**src/rtl/rf_wb_arbiter.sv**
```systemverilog
// Write-back arbiter: merges WB-stage writes and buffered MDU results onto one RF write port.
// Optional starvation-forced MDU writes are enabled by defining RF_ARB_FAIRNESS_EN.
module rf_wb_arbiter #(
  parameter int unsigned STARVE_LIMIT = 4,
  parameter int unsigned FIFO_DEPTH   = 2
) (
  input  logic        clk,
  input  logic        rst,
  input  logic        pipe_valid,
  output logic        pipe_ready,
  input  logic        pipe_wen,
  input  logic [4:0]  pipe_rd,
  input  logic [63:0] pipe_wdata,
  input  logic        mdu_issue,
  input  logic [4:0]  mdu_issue_rd,
  input  logic        mdu_valid,
  output logic        mdu_ready,
  input  logic [4:0]  mdu_rd,
  input  logic [63:0] mdu_wdata,
  output logic        rf_wen,
  output logic [4:0]  rf_waddr,
  output logic [63:0] rf_wdata,
  output logic [31:0] busy_vec
);

  localparam int unsigned PW = (FIFO_DEPTH > 1) ? $clog2(FIFO_DEPTH) : 1;
  localparam int unsigned CW = $clog2(FIFO_DEPTH + 1);

  if (FIFO_DEPTH == 0 || STARVE_LIMIT == 0) begin : g_bad_cfg
    $error("rf_wb_arbiter: FIFO_DEPTH and STARVE_LIMIT must be nonzero");
  end

  logic [4:0]    rd_mem_q   [FIFO_DEPTH];
  logic [63:0]   data_mem_q [FIFO_DEPTH];
  logic [PW-1:0] wr_ptr_q, rd_ptr_q;
  logic [CW-1:0] cnt_q, cnt_d;
  logic [31:0]   busy_q, busy_d;
  logic          wen_q;
  logic [4:0]    waddr_q;
  logic [63:0]   wdata_q;

  logic        head_valid, pipe_need, forced, grant_head, push, pop, wen_d;
  logic [4:0]  head_rd;
  logic [63:0] head_data;

  assign head_valid = (cnt_q != '0);
  assign head_rd    = rd_mem_q[rd_ptr_q];
  assign head_data  = data_mem_q[rd_ptr_q];
  assign pipe_need  = pipe_valid && pipe_wen && (pipe_rd != '0);
  assign mdu_ready  = (cnt_q != CW'(FIFO_DEPTH));

  // On a same-rd conflict the MDU result is younger, so the head wins and the pipe beat is dropped.
  assign grant_head = head_valid && (!pipe_need || forced || (head_rd == pipe_rd));
  assign wen_d      = grant_head || pipe_need;
  assign push       = mdu_valid && mdu_ready;
  assign pop        = grant_head;

`ifdef RF_ARB_FAIRNESS_EN
  localparam int unsigned SW = $clog2(STARVE_LIMIT + 1);
  logic [SW-1:0] starve_q, starve_d;

  assign forced     = head_valid && (starve_q == SW'(STARVE_LIMIT));
  assign pipe_ready = !(forced && pipe_need);

  always_comb begin
    starve_d = '0;
    if (head_valid && !grant_head) starve_d = starve_q + SW'(1);
  end

  always_ff @(posedge clk) begin
    if (rst) starve_q <= '0;
    else     starve_q <= starve_d;
  end
`else
  assign forced     = 1'b0;
  assign pipe_ready = 1'b1;
`endif

  always_comb begin
    cnt_d = cnt_q;
    if (push && !pop)      cnt_d = cnt_q + CW'(1);
    else if (!push && pop) cnt_d = cnt_q - CW'(1);
  end

  always_comb begin
    busy_d = busy_q;
    if (grant_head) busy_d[head_rd] = 1'b0;
    if (mdu_issue && (mdu_issue_rd != '0)) busy_d[mdu_issue_rd] = 1'b1;
    busy_d[0] = 1'b0;
  end

  always_ff @(posedge clk) begin
    if (rst) begin
      wr_ptr_q <= '0;
      rd_ptr_q <= '0;
      cnt_q    <= '0;
      busy_q   <= '0;
      wen_q    <= 1'b0;
      waddr_q  <= '0;
      wdata_q  <= '0;
    end else begin
      cnt_q  <= cnt_d;
      busy_q <= busy_d;
      wen_q  <= wen_d;
      if (wen_d) begin
        waddr_q <= grant_head ? head_rd   : pipe_rd;
        wdata_q <= grant_head ? head_data : pipe_wdata;
      end
      if (push) wr_ptr_q <= (wr_ptr_q == PW'(FIFO_DEPTH - 1)) ? '0 : wr_ptr_q + PW'(1);
      if (pop)  rd_ptr_q <= (rd_ptr_q == PW'(FIFO_DEPTH - 1)) ? '0 : rd_ptr_q + PW'(1);
    end
  end

  always_ff @(posedge clk) begin
    if (push) begin
      rd_mem_q[wr_ptr_q]   <= mdu_rd;
      data_mem_q[wr_ptr_q] <= mdu_wdata;
    end
  end

  assign rf_wen   = wen_q;
  assign rf_waddr = waddr_q;
  assign rf_wdata = wdata_q;
  assign busy_vec = busy_q;

endmodule

```
**config.mk**
```make
export PLATFORM = asap7
export DESIGN_NAME = rf_wb_arbiter
export DESIGN_NICKNAME = d
export VERILOG_FILES = /design/src/rtl/rf_wb_arbiter.sv
export SDC_FILE = /design/constraint.sdc
export NUM_CORES = 1
export LEC_CHECK = 0
export ABC_AREA = 1
export BUFFER_PORTS_ARGS = -buffer_cell BUFx2_ASAP7_75t_R
export CAP_MARGIN = 40
export CELL_PAD_IN_SITES_DETAIL_PLACEMENT = 0
export CELL_PAD_IN_SITES_GLOBAL_PLACEMENT = 1
export CORE_MARGIN = 0.5
export CORE_UTILIZATION = 35
export CORNER = TC
export DETAILED_ROUTE_END_ITERATION = 16
export PLACE_DENSITY_LB_ADDON = 0.1
export SETUP_SLACK_MARGIN = 40.0
export SLEW_MARGIN = 5
export SYNTH_ARGS = -nofsm -noshare
export SYNTH_HDL_FRONTEND = slang
export SYNTH_SLANG_ARGS = --single-unit
```
**constraint.sdc**
```tcl
# times in ps, capacitances in fF
create_clock -name clk -period 745 [get_ports clk]
set_clock_uncertainty 15 [all_clocks]
set_input_delay 186.25 -clock clk [delete_from_list [all_inputs] [get_ports clk]]
set_output_delay 186.25 -clock clk [all_outputs]
set_load 1 [all_outputs]
```
==> summary.txt, run 1 <==
CRITICAL PATH
--------------------------------------------------------------------------------
Family with the most delay on the worst path                        simple AND/OR/NAND/NOR gates
Worst path max stage delay                                                 97 ps
Endpoint arrival time on the critical path                                650 ps
Slowest CP cell                                                     DFFHQNx2_ASAP7_75t_R
Worst setup path category                                           flip-flop to flip-flop
Number of cells traversed by the worst register-to-register path              12
Cell depth of the worst setup path                                            12
Kind of end point of the critical path                                 flip-flop
CP required                                                               800 ps
Buf+Inv Stages, Crit Path                                                      3
Startpoint class of the critical path                                  flip-flop
Critical-path cell list                                             INVx2, NAND2x1, NAND2x2, NOR2x1, NOR2x1, NAND2x1, INVx1, AOI21x1, NOR2x2, INVx5, OA21x2, AOI21x1
Critical Path Fanout Max                                                      73

CLOCK NETWORK
--------------------------------------------------------------------------------
H-tree level count                                                             1
Worst skew pair latency                                                    86 ps
Postcts setup bufs                                                             0
Maximum count of clock buffers along a single path                             3
Clock transition at the registers of the reported paths                    16 ps
TritonCTS clock tree                                                        done
CTS root buffer                                                     BUFx8_ASAP7_75t_R
Number of buffers inserted during clock tree synthesis                        16
Hold-fix buffer count after cts                                                0
Quantity of gates resized following cts                                        0
Clock sink count                                                             244

FLOORPLANNING
--------------------------------------------------------------------------------
I/O pin count                                                                253
Initial cell density of the core                                           0.355
Horiz. Die Dim                                                           22.8 um
CORE AREA                                                                470 um2
Vertical die dimension                                                   22.8 um
Row count                                                                     80
Die area                                                                 522 um2

DETAILED ROUTING
--------------------------------------------------------------------------------
DR pass1 iterations                                                            4
Residual DRC count                                                             0
Per-cell via count in the routed design                                     6.95
Number of vias in the routed layout                                        11900
Detailed-route wire length                                               4120 um
Number of DRC markers after the initial detailed-route iteration             191
Number of antenna-violating nets in the routed design                          0
Average wire per standard cell                                           2.41 um

SYNTH
--------------------------------------------------------------------------------
Count of distinct cell types in the synthesized netlist                       27
Netlist Area Pre-Place                                                   167 um2
Post-synthesis area per instance                                       0.124 um2
Count of synthesis-stage warnings from yosys                                   1
Synthesized Nets                                                            1495
Post-synthesis sequential element count                                      244
Post-synthesis cell count                                                   1346
Sequential-to-total area share from yosys stat                             0.426

GLOBAL ROUTING
--------------------------------------------------------------------------------
Total global routing track utilization                                    0.0923
Pin count of the biggest net entering global routing                          85
M2 Use GR                                                                  0.225
Global-route M4 utilization                                               0.0269
First-pass GRT wire length                                               6150 um
Via count of the first global-routing pass                                 11200
GR peak layer                                                                 M2
M3 track demand over resource                                              0.175
GRT Residual Overflow                                                          0

PWR
--------------------------------------------------------------------------------
Power per cell area                                                 10200 nW/um2
P_leak                                                                    162 nW
Worst vdd ir                                                             3.35 mV
Total power of the final layout                                          1.95 mW

STA
--------------------------------------------------------------------------------
Slew margin rel.                                                           0.252
Tightest Pin Transition                                                   239 ps
Unrepaired setup endpoints after global routing                            false
Final setup violation count                                                    0
Slew Limit Fails                                                               0
Number of hold-slack violations in the final timing report                     0
Min cycle time layout                                                     595 ps
Ratio of final minimum period to clock period                              0.799
Final worst slack                                                         150 ps
Peak Freq                                                               1.68 GHz
Sum of negative setup slack                                                 0 ps

RUN
--------------------------------------------------------------------------------
Max-cap violations                                                             0

CELLS AND AREA
--------------------------------------------------------------------------------
Total area of sequential cells                                          71.2 um2
Nets@finish                                                                 1685
Area growth from synthesis to layout                                       14.8%
Fraction of final layout cells with drive strength greater than 1          0.296
Number of inserted filler cells in the final layout                         2484
Most used cells in the layout excluding fill and tap cells          AO21x1_ASAP7_75t_R, BUFx2_ASAP7_75t_R, DFFHQNx1_ASAP7_75t_R, NOR2x1_ASAP7_75t_R, INVx1_ASAP7_75t_R
Multi-input gate area in the final layout                               82.6 um2
Final design instance area without fill                                  192 um2
Antenna cell count                                                             0
Leading cell type in the layout, fill and taps excluded             AO21x1_ASAP7_75t_R
Final core utilization                                                     0.408

MIN PATH
--------------------------------------------------------------------------------
Worst hold path depth                                                          3
Path category of the worst min-delay check                          flip-flop to flip-flop

PLACE
--------------------------------------------------------------------------------
Cell Area, Placed                                                        185 um2
# port buffers                                                               250
Worst slack after detailed placement                                      155 ps
Placer's final routability congestion estimate                             0.552
DPL Wire Length                                                          2740 um

RUN STATUS
--------------------------------------------------------------------------------
Outcome                                                             finished, final reports clean

[kinds of logic (layout without fill, tap and decap cells)]
kind of cell	count (synthesis)	after routing	synth area share
simple gates	388	388	0.209
other cells	2	2	0.000524
buf+inv	228	428	0.0796
flops	244	244	0.426
xor+xnor	2	2	0.00201
compound gates	482	482	0.283
[stage by stage]
step                      hold slack, ps  cells
final                               47.5   1706
after global routing                50.3   1706
after CTS                           47.9   1705
after detailed placement            47.9   1677
after global placement              47.8   1674
after floorplan                     47.6   1346
[final timing paths]
| path | slack, ps | startpoint | to |
|---|---|---|---|
| worst max-delay path | 150 | flip-flop | rf_wdata[23]$_SDFFE_PP0P_ |
| worst min-delay path | 47 | busy_vec[6]$_SDFF_PP0_ | busy_vec[6]$_SDFF_PP0_ |
| worst max register to register | 150 | flip-flop | rf_wdata[23]$_SDFFE_PP0P_ |
| worst min register to register | 47 | busy_vec[6]$_SDFF_PP0_ | busy_vec[6]$_SDFF_PP0_ |
[synth_stat cells]
master                count  area share
AND2x2_ASAP7_75t_R       47       0.025
AND3x1_ASAP7_75t_R       44       0.023
AO21x1_ASAP7_75t_R      274        0.14
AOI21x1_ASAP7_75t_R      99       0.069
BUFx2_ASAP7_75t_R        78       0.034
BUFx3_ASAP7_75t_R         7      0.0037
BUFx4f_ASAP7_75t_R        5      0.0035
BUFx6f_ASAP7_75t_R        3      0.0026
DFFHQNx1_ASAP7_75t_R    244        0.43
INVx1_ASAP7_75t_R       133       0.035
INVx2_ASAP7_75t_R         1     0.00035
INVx5_ASAP7_75t_R         1     0.00061
NAND2x1_ASAP7_75t_R      48       0.025
NAND2x2_ASAP7_75t_R      11      0.0096
NAND3x1_ASAP7_75t_R       2      0.0019
NOR2x1_ASAP7_75t_R      159       0.083
NOR2x2_ASAP7_75t_R        1     0.00087
OA21x2_ASAP7_75t_R       66       0.040
OAI21x1_ASAP7_75t_R      43       0.030
OR2x2_ASAP7_75t_R        32       0.017
OR3x1_ASAP7_75t_R        37       0.019
OR4x1_ASAP7_75t_R         3      0.0018
OR5x1_ASAP7_75t_R         4      0.0028
TIEHIx1_ASAP7_75t_R       1     0.00026
TIELOx1_ASAP7_75t_R       1     0.00026
XOR2x1_ASAP7_75t_R        1      0.0010
XOR2x2_ASAP7_75t_R        1     0.00096
[sequential cells by signal, indices dropped and copies added, names as in the netlist, named ones only]
signal / cells
rf_wdata: 64
rd_mem_q: 10
cnt_q: 2
data_mem_q: 128
wr_ptr_q: 1
rf_waddr: 5
rd_ptr_q: 1
busy_vec: 31
rf_wen: 1
[worst register-to-register path: stages, from the launching register on]
cell and delay [ps]:
DFFHQNx2_ASAP7_75t_R 97, INVx2_ASAP7_75t_R 65, NAND2x1_ASAP7_75t_R 36, NAND2x2_ASAP7_75t_R 30, NOR2x1_ASAP7_75t_R 17, NOR2x1_ASAP7_75t_R 15
NAND2x1_ASAP7_75t_R 14, INVx1_ASAP7_75t_R 13, AOI21x1_ASAP7_75t_R 18, NOR2x2_ASAP7_75t_R 72, INVx5_ASAP7_75t_R 93, OA21x2_ASAP7_75t_R 83
AOI21x1_ASAP7_75t_R 13
[area by class of cell]
type	instances	share of cell area
Multi-Input combinational cell	872	0.430
Sequential cell	244	0.371
Tap cell	160	0.0243
Timing Repair Buffer	265	0.109
Tie cell	2	0.000456
Clock inverter	1	0.000380
Clock buffer	27	0.0334
Inverter	135	0.0314
[layer usage]
layer  routed length (um)  share of wire
M7                      0              0
M4                    268          0.065
M3                   1840           0.45
M6                      0              0
M5                    179          0.043
M2                   1830           0.44
[power by group]
part	internal, mW	switching (mW)	total [mW]
Combinational	0.413	0.445	0.858
Clock	0.178	0.141	0.318
Sequential	0.676	0.0982	0.774
No activity file was read; power rests on OpenSTA's default activity.
==> run 2: changes to the inputs <==
- clock period: 745 -> 580 ps (I/O delays scaled with it)
==> run 2 against run 1 <==
Critical path type unchanged. Via count grew 0.73%. Largest power group unchanged. Design area grew 0.21%. Total power grew 28%.
==> summary.txt, run 2 (synthesis gave the netlist of run 1 again) <==
GLOBAL ROUTING
--------------------------------------------------------------------------------
First-pass GRT wire length                                               6150 um   about the same
GRT Residual Overflow                                                          0   unchanged
Pin count of the biggest net entering global routing                          74   -13%
Via count of the first global-routing pass                                 11200   -0.36%
Total global routing track utilization                                    0.0921   -0.000151

STA
--------------------------------------------------------------------------------
Min cycle time layout                                                     477 ps   -118 ps
Final setup violation count                                                    0   unchanged
Ratio of final minimum period to clock period                              0.822   +0.0237
Sum of negative setup slack                                                 0 ps   unchanged
Tightest Pin Transition                                                   167 ps   -72.1 ps
Slew margin rel.                                                           0.478   +0.225
Slew Limit Fails                                                               0   unchanged
Peak Freq                                                               2.10 GHz   +25%
Number of hold-slack violations in the final timing report                     0   unchanged
Unrepaired setup endpoints after global routing                            false

CELLS AND AREA
--------------------------------------------------------------------------------
Register name with the most flops                                     data_mem_q
Max reg flops                                                                128   unchanged
Most used cells in the layout excluding fill and tap cells          AO21x1_ASAP7_75t_R, BUFx2_ASAP7_75t_R, DFFHQNx1_ASAP7_75t_R, NOR2x1_ASAP7_75t_R, INVx1_ASAP7_75t_R
Nets@finish                                                                 1690   +0.30%
Leading cell type in the layout, fill and taps excluded             AO21x1_ASAP7_75t_R
Antenna cell count                                                             0   unchanged
Final design instance area without fill                                  192 um2   +0.21%
Fraction of final layout cells with drive strength greater than 1          0.298   +0.00227
Area growth from synthesis to layout                                       15.0%

CRITICAL PATH
--------------------------------------------------------------------------------
Slack of the worst reg-to-reg path                                        103 ps   -47 ps
CP required                                                               629 ps   -171 ps
Critical-path cell list                                             INVx2, NAND2x1, NAND2x2, NOR2x1, NOR2x1, NAND2x1, INVx1, AOI21x1, NOR2x2, BUFx6f, NAND2x1, OAI21x1, AOI21x1
Destination of the worst register-to-register timing path           busy_vec[9]$_SDFF_PP0_
Worst setup path category                                           flip-flop to flip-flop
Critical Path Fanout Max                                                      42   -42%
Most numerous cell on the critical path                             NAND2x1_ASAP7_75t_R
Startpoint class of the critical path                                  flip-flop
Number of cells traversed by the worst register-to-register path              13   +1
Family with the most delay on the worst path                        simple AND/OR/NAND/NOR gates
Kind of end point of the critical path                                 flip-flop
Endpoint arrival time on the critical path                                526 ps   -125 ps
Slowest CP cell                                                     DFFHQNx2_ASAP7_75t_R
Buf+Inv Stages, Crit Path                                                      3   unchanged
Worst path max stage delay                                                 95 ps   -2 ps

CLOCK NETWORK
--------------------------------------------------------------------------------
H-tree level count                                                             1   unchanged
Clock transition at the registers of the reported paths                    17 ps   about the same
Postcts setup bufs                                                             0   unchanged
CTS root buffer                                                     BUFx8_ASAP7_75t_R
Quantity of gates resized following cts                                        0   unchanged
Number of buffers inserted during clock tree synthesis                        16   unchanged
Clock sink count                                                             244   unchanged
Worst skew pair latency                                                    87 ps   about the same
Hold-fix buffer count after cts                                                0   unchanged
Maximum count of clock buffers along a single path                             3   unchanged
TritonCTS clock tree                                                        done

PWR
--------------------------------------------------------------------------------
Internal Power                                                           1.63 mW   +29%
Worst vdd ir                                                             4.06 mV   +21%
Clk network pwr share                                                      0.167   +0.004
Power per cell area                                                 13000 nW/um2   +28%
Part of the power in combinational logic                                   0.437   -0.003
Portion of total power attributed to sequential cells                      0.397   about the same
Sw Ratio                                                                   0.350   -0.000391
P_leak                                                                    162 nW   +0.14%
Psw                                                                     0.877 mW   +28%

MIN PATH
--------------------------------------------------------------------------------
Worst hold path depth                                                          3   unchanged
Path category of the worst min-delay check                          flip-flop to flip-flop
Hold_sp                                                             busy_vec[28]$_SDFF_PP0_
Worst Hold Endpoint                                                 busy_vec[28]$_SDFF_PP0_

FLOORPLANNING
--------------------------------------------------------------------------------
I/O pin count                                                                253   unchanged
Horiz. Die Dim                                                           22.8 um   unchanged
CORE AREA                                                                470 um2   unchanged
Vertical die dimension                                                   22.8 um   unchanged
Row count                                                                     80   unchanged
Die area                                                                 522 um2   unchanged
Initial cell density of the core                                           0.355   unchanged

DETAILED ROUTING
--------------------------------------------------------------------------------
Average wire per standard cell                                           2.36 um   -2.2%
Routed length on M4                                                       302 um   +13%
Residual DRC count                                                             0   unchanged
Number of vias in the routed layout                                        11900   +0.73%
Number of antenna-violating nets in the routed design                          0   unchanged
M2 wire length                                                           1740 um   -5.2%
Routed length on M3                                                      1840 um   about the same
DR pass1 iterations                                                            4   unchanged
Number of DRC markers after the initial detailed-route iteration             204   +6.8%
Per-cell via count in the routed design                                     6.98   +0.43%
Detailed-route wire length                                               4040 um   -1.9%

RUN STATUS
--------------------------------------------------------------------------------
Outcome                                                             finished, final reports clean

RUN
--------------------------------------------------------------------------------
Max-cap violations                                                             0   unchanged

PLACE
--------------------------------------------------------------------------------
Placer's final routability congestion estimate                             0.530   -4.0%
# port buffers                                                               250   unchanged
DPL Wire Length                                                          2660 um   -2.8%
Cell Area, Placed                                                        185 um2   +0.11%

[run 2: cell count changes in the layout (fill, tap and decap cells not counted), sizes merged]
cell,before,now
INV,136,135
BUF,292,298
[run 2: layer usage]
metal / part of all wire / global-route usage / vias up
M1: - / - / 4786
M2: 0.43 / 0.221 / 6398
M3: 0.45 / 0.178 / 581
M4: 0.075 / 0.0275 / 172
M5: 0.040 / 0.0246 / 0
M6: 0 / 0 / 0
M7: 0 / 0 / -
[run 2: worst register-to-register path, stage delays in order (launching register included)]
cell	delay [ps]
DFFHQNx2_ASAP7_75t_R	95
INVx2_ASAP7_75t_R	42
NAND2x1_ASAP7_75t_R	34
NAND2x2_ASAP7_75t_R	22
NOR2x1_ASAP7_75t_R	16
NOR2x1_ASAP7_75t_R	15
NAND2x1_ASAP7_75t_R	17
INVx1_ASAP7_75t_R	14
AOI21x1_ASAP7_75t_R	23
NOR2x2_ASAP7_75t_R	23
BUFx6f_ASAP7_75t_R	46
NAND2x1_ASAP7_75t_R	62
OAI21x1_ASAP7_75t_R	18
AOI21x1_ASAP7_75t_R	14
[run 2: cell type report]
class | count | area [um2]
Inverter | 135 | 6.02
Clock buffer | 28 | 6.66
Tie cell | 2 | 0.0875
Fill cell | 2492 | 278
Sequential cell | 244 | 71.2
Multi-Input combinational cell | 872 | 82.6
Timing Repair Buffer | 270 | 21.0
Tap cell | 160 | 4.67
[run 2: per-stage QoR]
step           power [mW]  utilization  hold WS, ps  setup WS [ps]  instances
5_1_grt              2.61        0.409         50.8           83.1       1711
6_report             2.51        0.409         48.0            103       1711
3_3_place_gp         2.11        0.394         48.0            108       1682
2_1_floorplan        1.94            -         47.6            197       1346
3_5_place_dp         2.11        0.394         48.5            109       1682
4_1_cts              2.53        0.408         48.7            103       1710
[run 2: power by group through the flow]
stage	Sequential [mW]	Combinational, mW	Clock [mW]
final	0.994	1.09	0.418
after CTS	0.996	1.10	0.426
after detailed placement	1.01	1.10	0
after global routing	1.01	1.16	0.441
after global placement	1.01	1.10	0
after floorplan	0.996	0.939	0
[run 2: worst max path at each step]
stage,to,slack [ps],cells past startpoint
3_5_place_dp,rf_wdata[43]$_SDFFE_PP0P_,109,7
3_3_place_gp,rf_wdata[43]$_SDFFE_PP0P_,108,7
6_report,busy_vec[9]$_SDFF_PP0_,103,13
5_1_grt,busy_vec[9]$_SDFF_PP0_,83,13
2_1_floorplan,busy_vec[16]$_SDFF_PP0_,197,11
4_1_cts,busy_vec[9]$_SDFF_PP0_,103,13
==> run 3: changes to the inputs <==
- clock period: 580 -> 460 ps (I/O delays scaled with it)
==> run 3 against run 2 <==
Total power grew 25%. Critical path depth is the same. Die area did not move. Design area decreased by 0.20%. Via count down 1.4%. Largest power group unchanged. Non-clock buffer count is 5 higher. Count of clock-buffer cells in the layout down 5. Critical path type unchanged. Largest cell class unchanged.
==> summary.txt, run 3 (synthesis gave the netlist of run 1 again) <==
PWR
--------------------------------------------------------------------------------
Portion of total power attributed to sequential cells                      0.400   +0.003
Power per cell area                                                 16300 nW/um2   +25%
P_leak                                                                    161 nW   -0.61%
Internal Power                                                           2.01 mW   +24%
Psw                                                                      1.11 mW   +26%
Part of the power in combinational logic                                   0.449   +0.012
Sw Ratio                                                                   0.354   +0.00434
Clk network pwr share                                                      0.151   -0.016
Worst vdd ir                                                             5.77 mV   +42%

CRITICAL PATH
--------------------------------------------------------------------------------
Worst setup path category                                           flip-flop to flip-flop
Endpoint arrival time on the critical path                                447 ps   -79 ps
Worst path max stage delay                                                 65 ps   -30 ps
Most numerous cell on the critical path                             NAND2x2_ASAP7_75t_R
CP required                                                               507 ps   -122 ps
Buf+Inv Stages, Crit Path                                                      3   unchanged
Critical-path cell list                                             BUFx10, NAND2x2, NAND2x2, NOR2x1, NOR2x1, NAND2x1, INVx1, AOI21x1, NOR2x2, BUFx10, NAND2x2, OAI21x1, AOI21x1
Family with the most delay on the worst path                        simple AND/OR/NAND/NOR gates
Slowest CP cell                                                     DFFHQNx2_ASAP7_75t_R
Kind of end point of the critical path                                 flip-flop
Critical Path Fanout Max                                                      28   -33%
Startpoint class of the critical path                                  flip-flop

RUN STATUS
--------------------------------------------------------------------------------
Outcome                                                             finished, final reports clean

CELLS AND AREA
--------------------------------------------------------------------------------
Fraction of final layout cells with drive strength greater than 1          0.300   +0.00219
Most used cells in the layout excluding fill and tap cells          AO21x1_ASAP7_75t_R, BUFx2_ASAP7_75t_R, DFFHQNx1_ASAP7_75t_R, NOR2x1_ASAP7_75t_R, INVx1_ASAP7_75t_R
Area growth from synthesis to layout                                       14.8%
Leading cell type in the layout, fill and taps excluded             AO21x1_ASAP7_75t_R
Final core utilization                                                     0.408   -0.000806
Max reg flops                                                                128   unchanged
Nets@finish                                                                 1694   +0.24%
Register name with the most flops                                     data_mem_q
Antenna cell count                                                             0   unchanged
Final design instance area without fill                                  192 um2   -0.20%

CLOCK NETWORK
--------------------------------------------------------------------------------
Clock transition at the registers of the reported paths                    17 ps   about the same
Worst skew pair latency                                                    83 ps   -4 ps
Postcts setup bufs                                                             0   unchanged
TritonCTS clock tree                                                        done
H-tree level count                                                             1   unchanged
Maximum count of clock buffers along a single path                             3   unchanged
Number of buffers inserted during clock tree synthesis                        15   -1
Clock sink count                                                             244   unchanged
CTS root buffer                                                     BUFx8_ASAP7_75t_R
Hold-fix buffer count after cts                                                0   unchanged

GLOBAL ROUTING
--------------------------------------------------------------------------------
Via count of the first global-routing pass                                 11400   +1.8%
First-pass GRT wire length                                               6160 um   +0.18%
Pin count of the biggest net entering global routing                          81   +9.5%
Total global routing track utilization                                    0.0921   about the same
GRT Residual Overflow                                                          0   unchanged

STA
--------------------------------------------------------------------------------
Number of hold-slack violations in the final timing report                     0   unchanged
Final setup violation count                                                    0   unchanged
WHS                                                                      37.8 ps   -10.2 ps
Ratio of final minimum period to clock period                              0.869   +0.0467
Min cycle time layout                                                     400 ps   -77.2 ps
Sum of negative setup slack                                                 0 ps   unchanged
Slew margin rel.                                                           0.262   -0.216
Slew Limit Fails                                                               0   unchanged
Unrepaired setup endpoints after global routing                            false
Tightest Pin Transition                                                   236 ps   +69.1 ps
Peak Freq                                                               2.50 GHz   +19%

DETAILED ROUTING
--------------------------------------------------------------------------------
Number of antenna-violating nets in the routed design                          0   unchanged
Per-cell via count in the routed design                                     6.87   -1.5%
Detailed-route wire length                                               4030 um   about the same
Number of vias in the routed layout                                        11800   -1.4%
Average wire per standard cell                                           2.35 um   -0.22%
DR pass1 iterations                                                            4   unchanged
Number of DRC markers after the initial detailed-route iteration             211   +3.4%
Residual DRC count                                                             0   unchanged

FLOORPLANNING
--------------------------------------------------------------------------------
Vertical die dimension                                                   22.8 um   unchanged
CORE AREA                                                                470 um2   unchanged
Die area                                                                 522 um2   unchanged
I/O pin count                                                                253   unchanged
Initial cell density of the core                                           0.355   unchanged
Horiz. Die Dim                                                           22.8 um   unchanged
Row count                                                                     80   unchanged

PLACE
--------------------------------------------------------------------------------
DPL Wire Length                                                          2790 um   +4.8%
Cell Area, Placed                                                        186 um2   +0.31%
Placer's final routability congestion estimate                             0.543   +2.4%
# port buffers                                                               250   unchanged

MIN PATH
--------------------------------------------------------------------------------
Path category of the worst min-delay check                          input pin to flip-flop

RUN
--------------------------------------------------------------------------------
Max-cap violations                                                             0   unchanged

-- run 3: cell types whose count changed in the layout (fill, tap and decap cells not counted), sizes merged --
cell | previous run | this run
INV | 135 | 137
-- run 3: power by group through the flow --
stage,registers (mW),clock network [mW],logic (mW)
4_1_cts,1.25,0.482,1.41
2_1_floorplan,1.26,0,1.18
3_3_place_gp,1.27,0,1.40
6_report,1.25,0.471,1.40
3_5_place_dp,1.27,0,1.41
5_1_grt,1.26,0.500,1.48
-- run 3: worst register-to-register path, stage delays in order (launching register included) --
cell and delay (ps):
DFFHQNx2_ASAP7_75t_R 65, BUFx10_ASAP7_75t_R 35, NAND2x2_ASAP7_75t_R 25, NAND2x2_ASAP7_75t_R 19
NOR2x1_ASAP7_75t_R 16, NOR2x1_ASAP7_75t_R 13, NAND2x1_ASAP7_75t_R 17, INVx1_ASAP7_75t_R 13
AOI21x1_ASAP7_75t_R 22, NOR2x2_ASAP7_75t_R 24, BUFx10_ASAP7_75t_R 38, NAND2x2_ASAP7_75t_R 46
OAI21x1_ASAP7_75t_R 16, AOI21x1_ASAP7_75t_R 14
-- run 3: stage by stage --
stage	cells	total power, mW	setup WS, ps
3_3_place_gp	1688	2.68	44.8
3_5_place_dp	1688	2.68	37.8
6_report	1713	3.12	60.2
4_1_cts	1713	3.14	36.5
2_1_floorplan	1346	2.44	107
5_1_grt	1713	3.25	42.2
-- run 3: layout make-up --
type                            instances  area [um2]
Clock inverter                          2       0.146
Tie cell                                2      0.0875
Fill cell                            2494         278
Clock buffer                           23        5.53
Tap cell                              160        4.67
Sequential cell                       244        71.2
Multi-Input combinational cell        872        82.7
Inverter                              135        6.02
Timing Repair Buffer                  275        21.5
-- run 3: final timing paths --
path                                start                     endpoint  slack [ps]  cells past startpoint
hold / removal              mdu_wdata[31]  data_mem_q[1][31]$_DFFE_PP_          38                      2
setup / recovery                flip-flop      busy_vec[21]$_SDFF_PP0_          60                     13
setup reg to reg                flip-flop      busy_vec[21]$_SDFF_PP0_          60                     13
hold reg to reg   busy_vec[11]$_SDFF_PP0_      busy_vec[11]$_SDFF_PP0_          48                      3
-- run 3: routing by layer --
layer  track usage  vias up  wire length (um)  share of wire
M1               -     4792                 -              -
M2           0.217     6272              1710           0.42
M3           0.180      545              1850           0.46
M4          0.0283      166               287          0.071
M5          0.0247        0               178          0.044
M6               0        0                 0              0
M7               0        -                 0              0
-- run 3: repair_timing --
action	CTS	global route
pin swaps	0	1
gates cloned	0	0
hold endpoints to repair	0	0
setup endpoints to repair	8	41
resized for setup	0	10
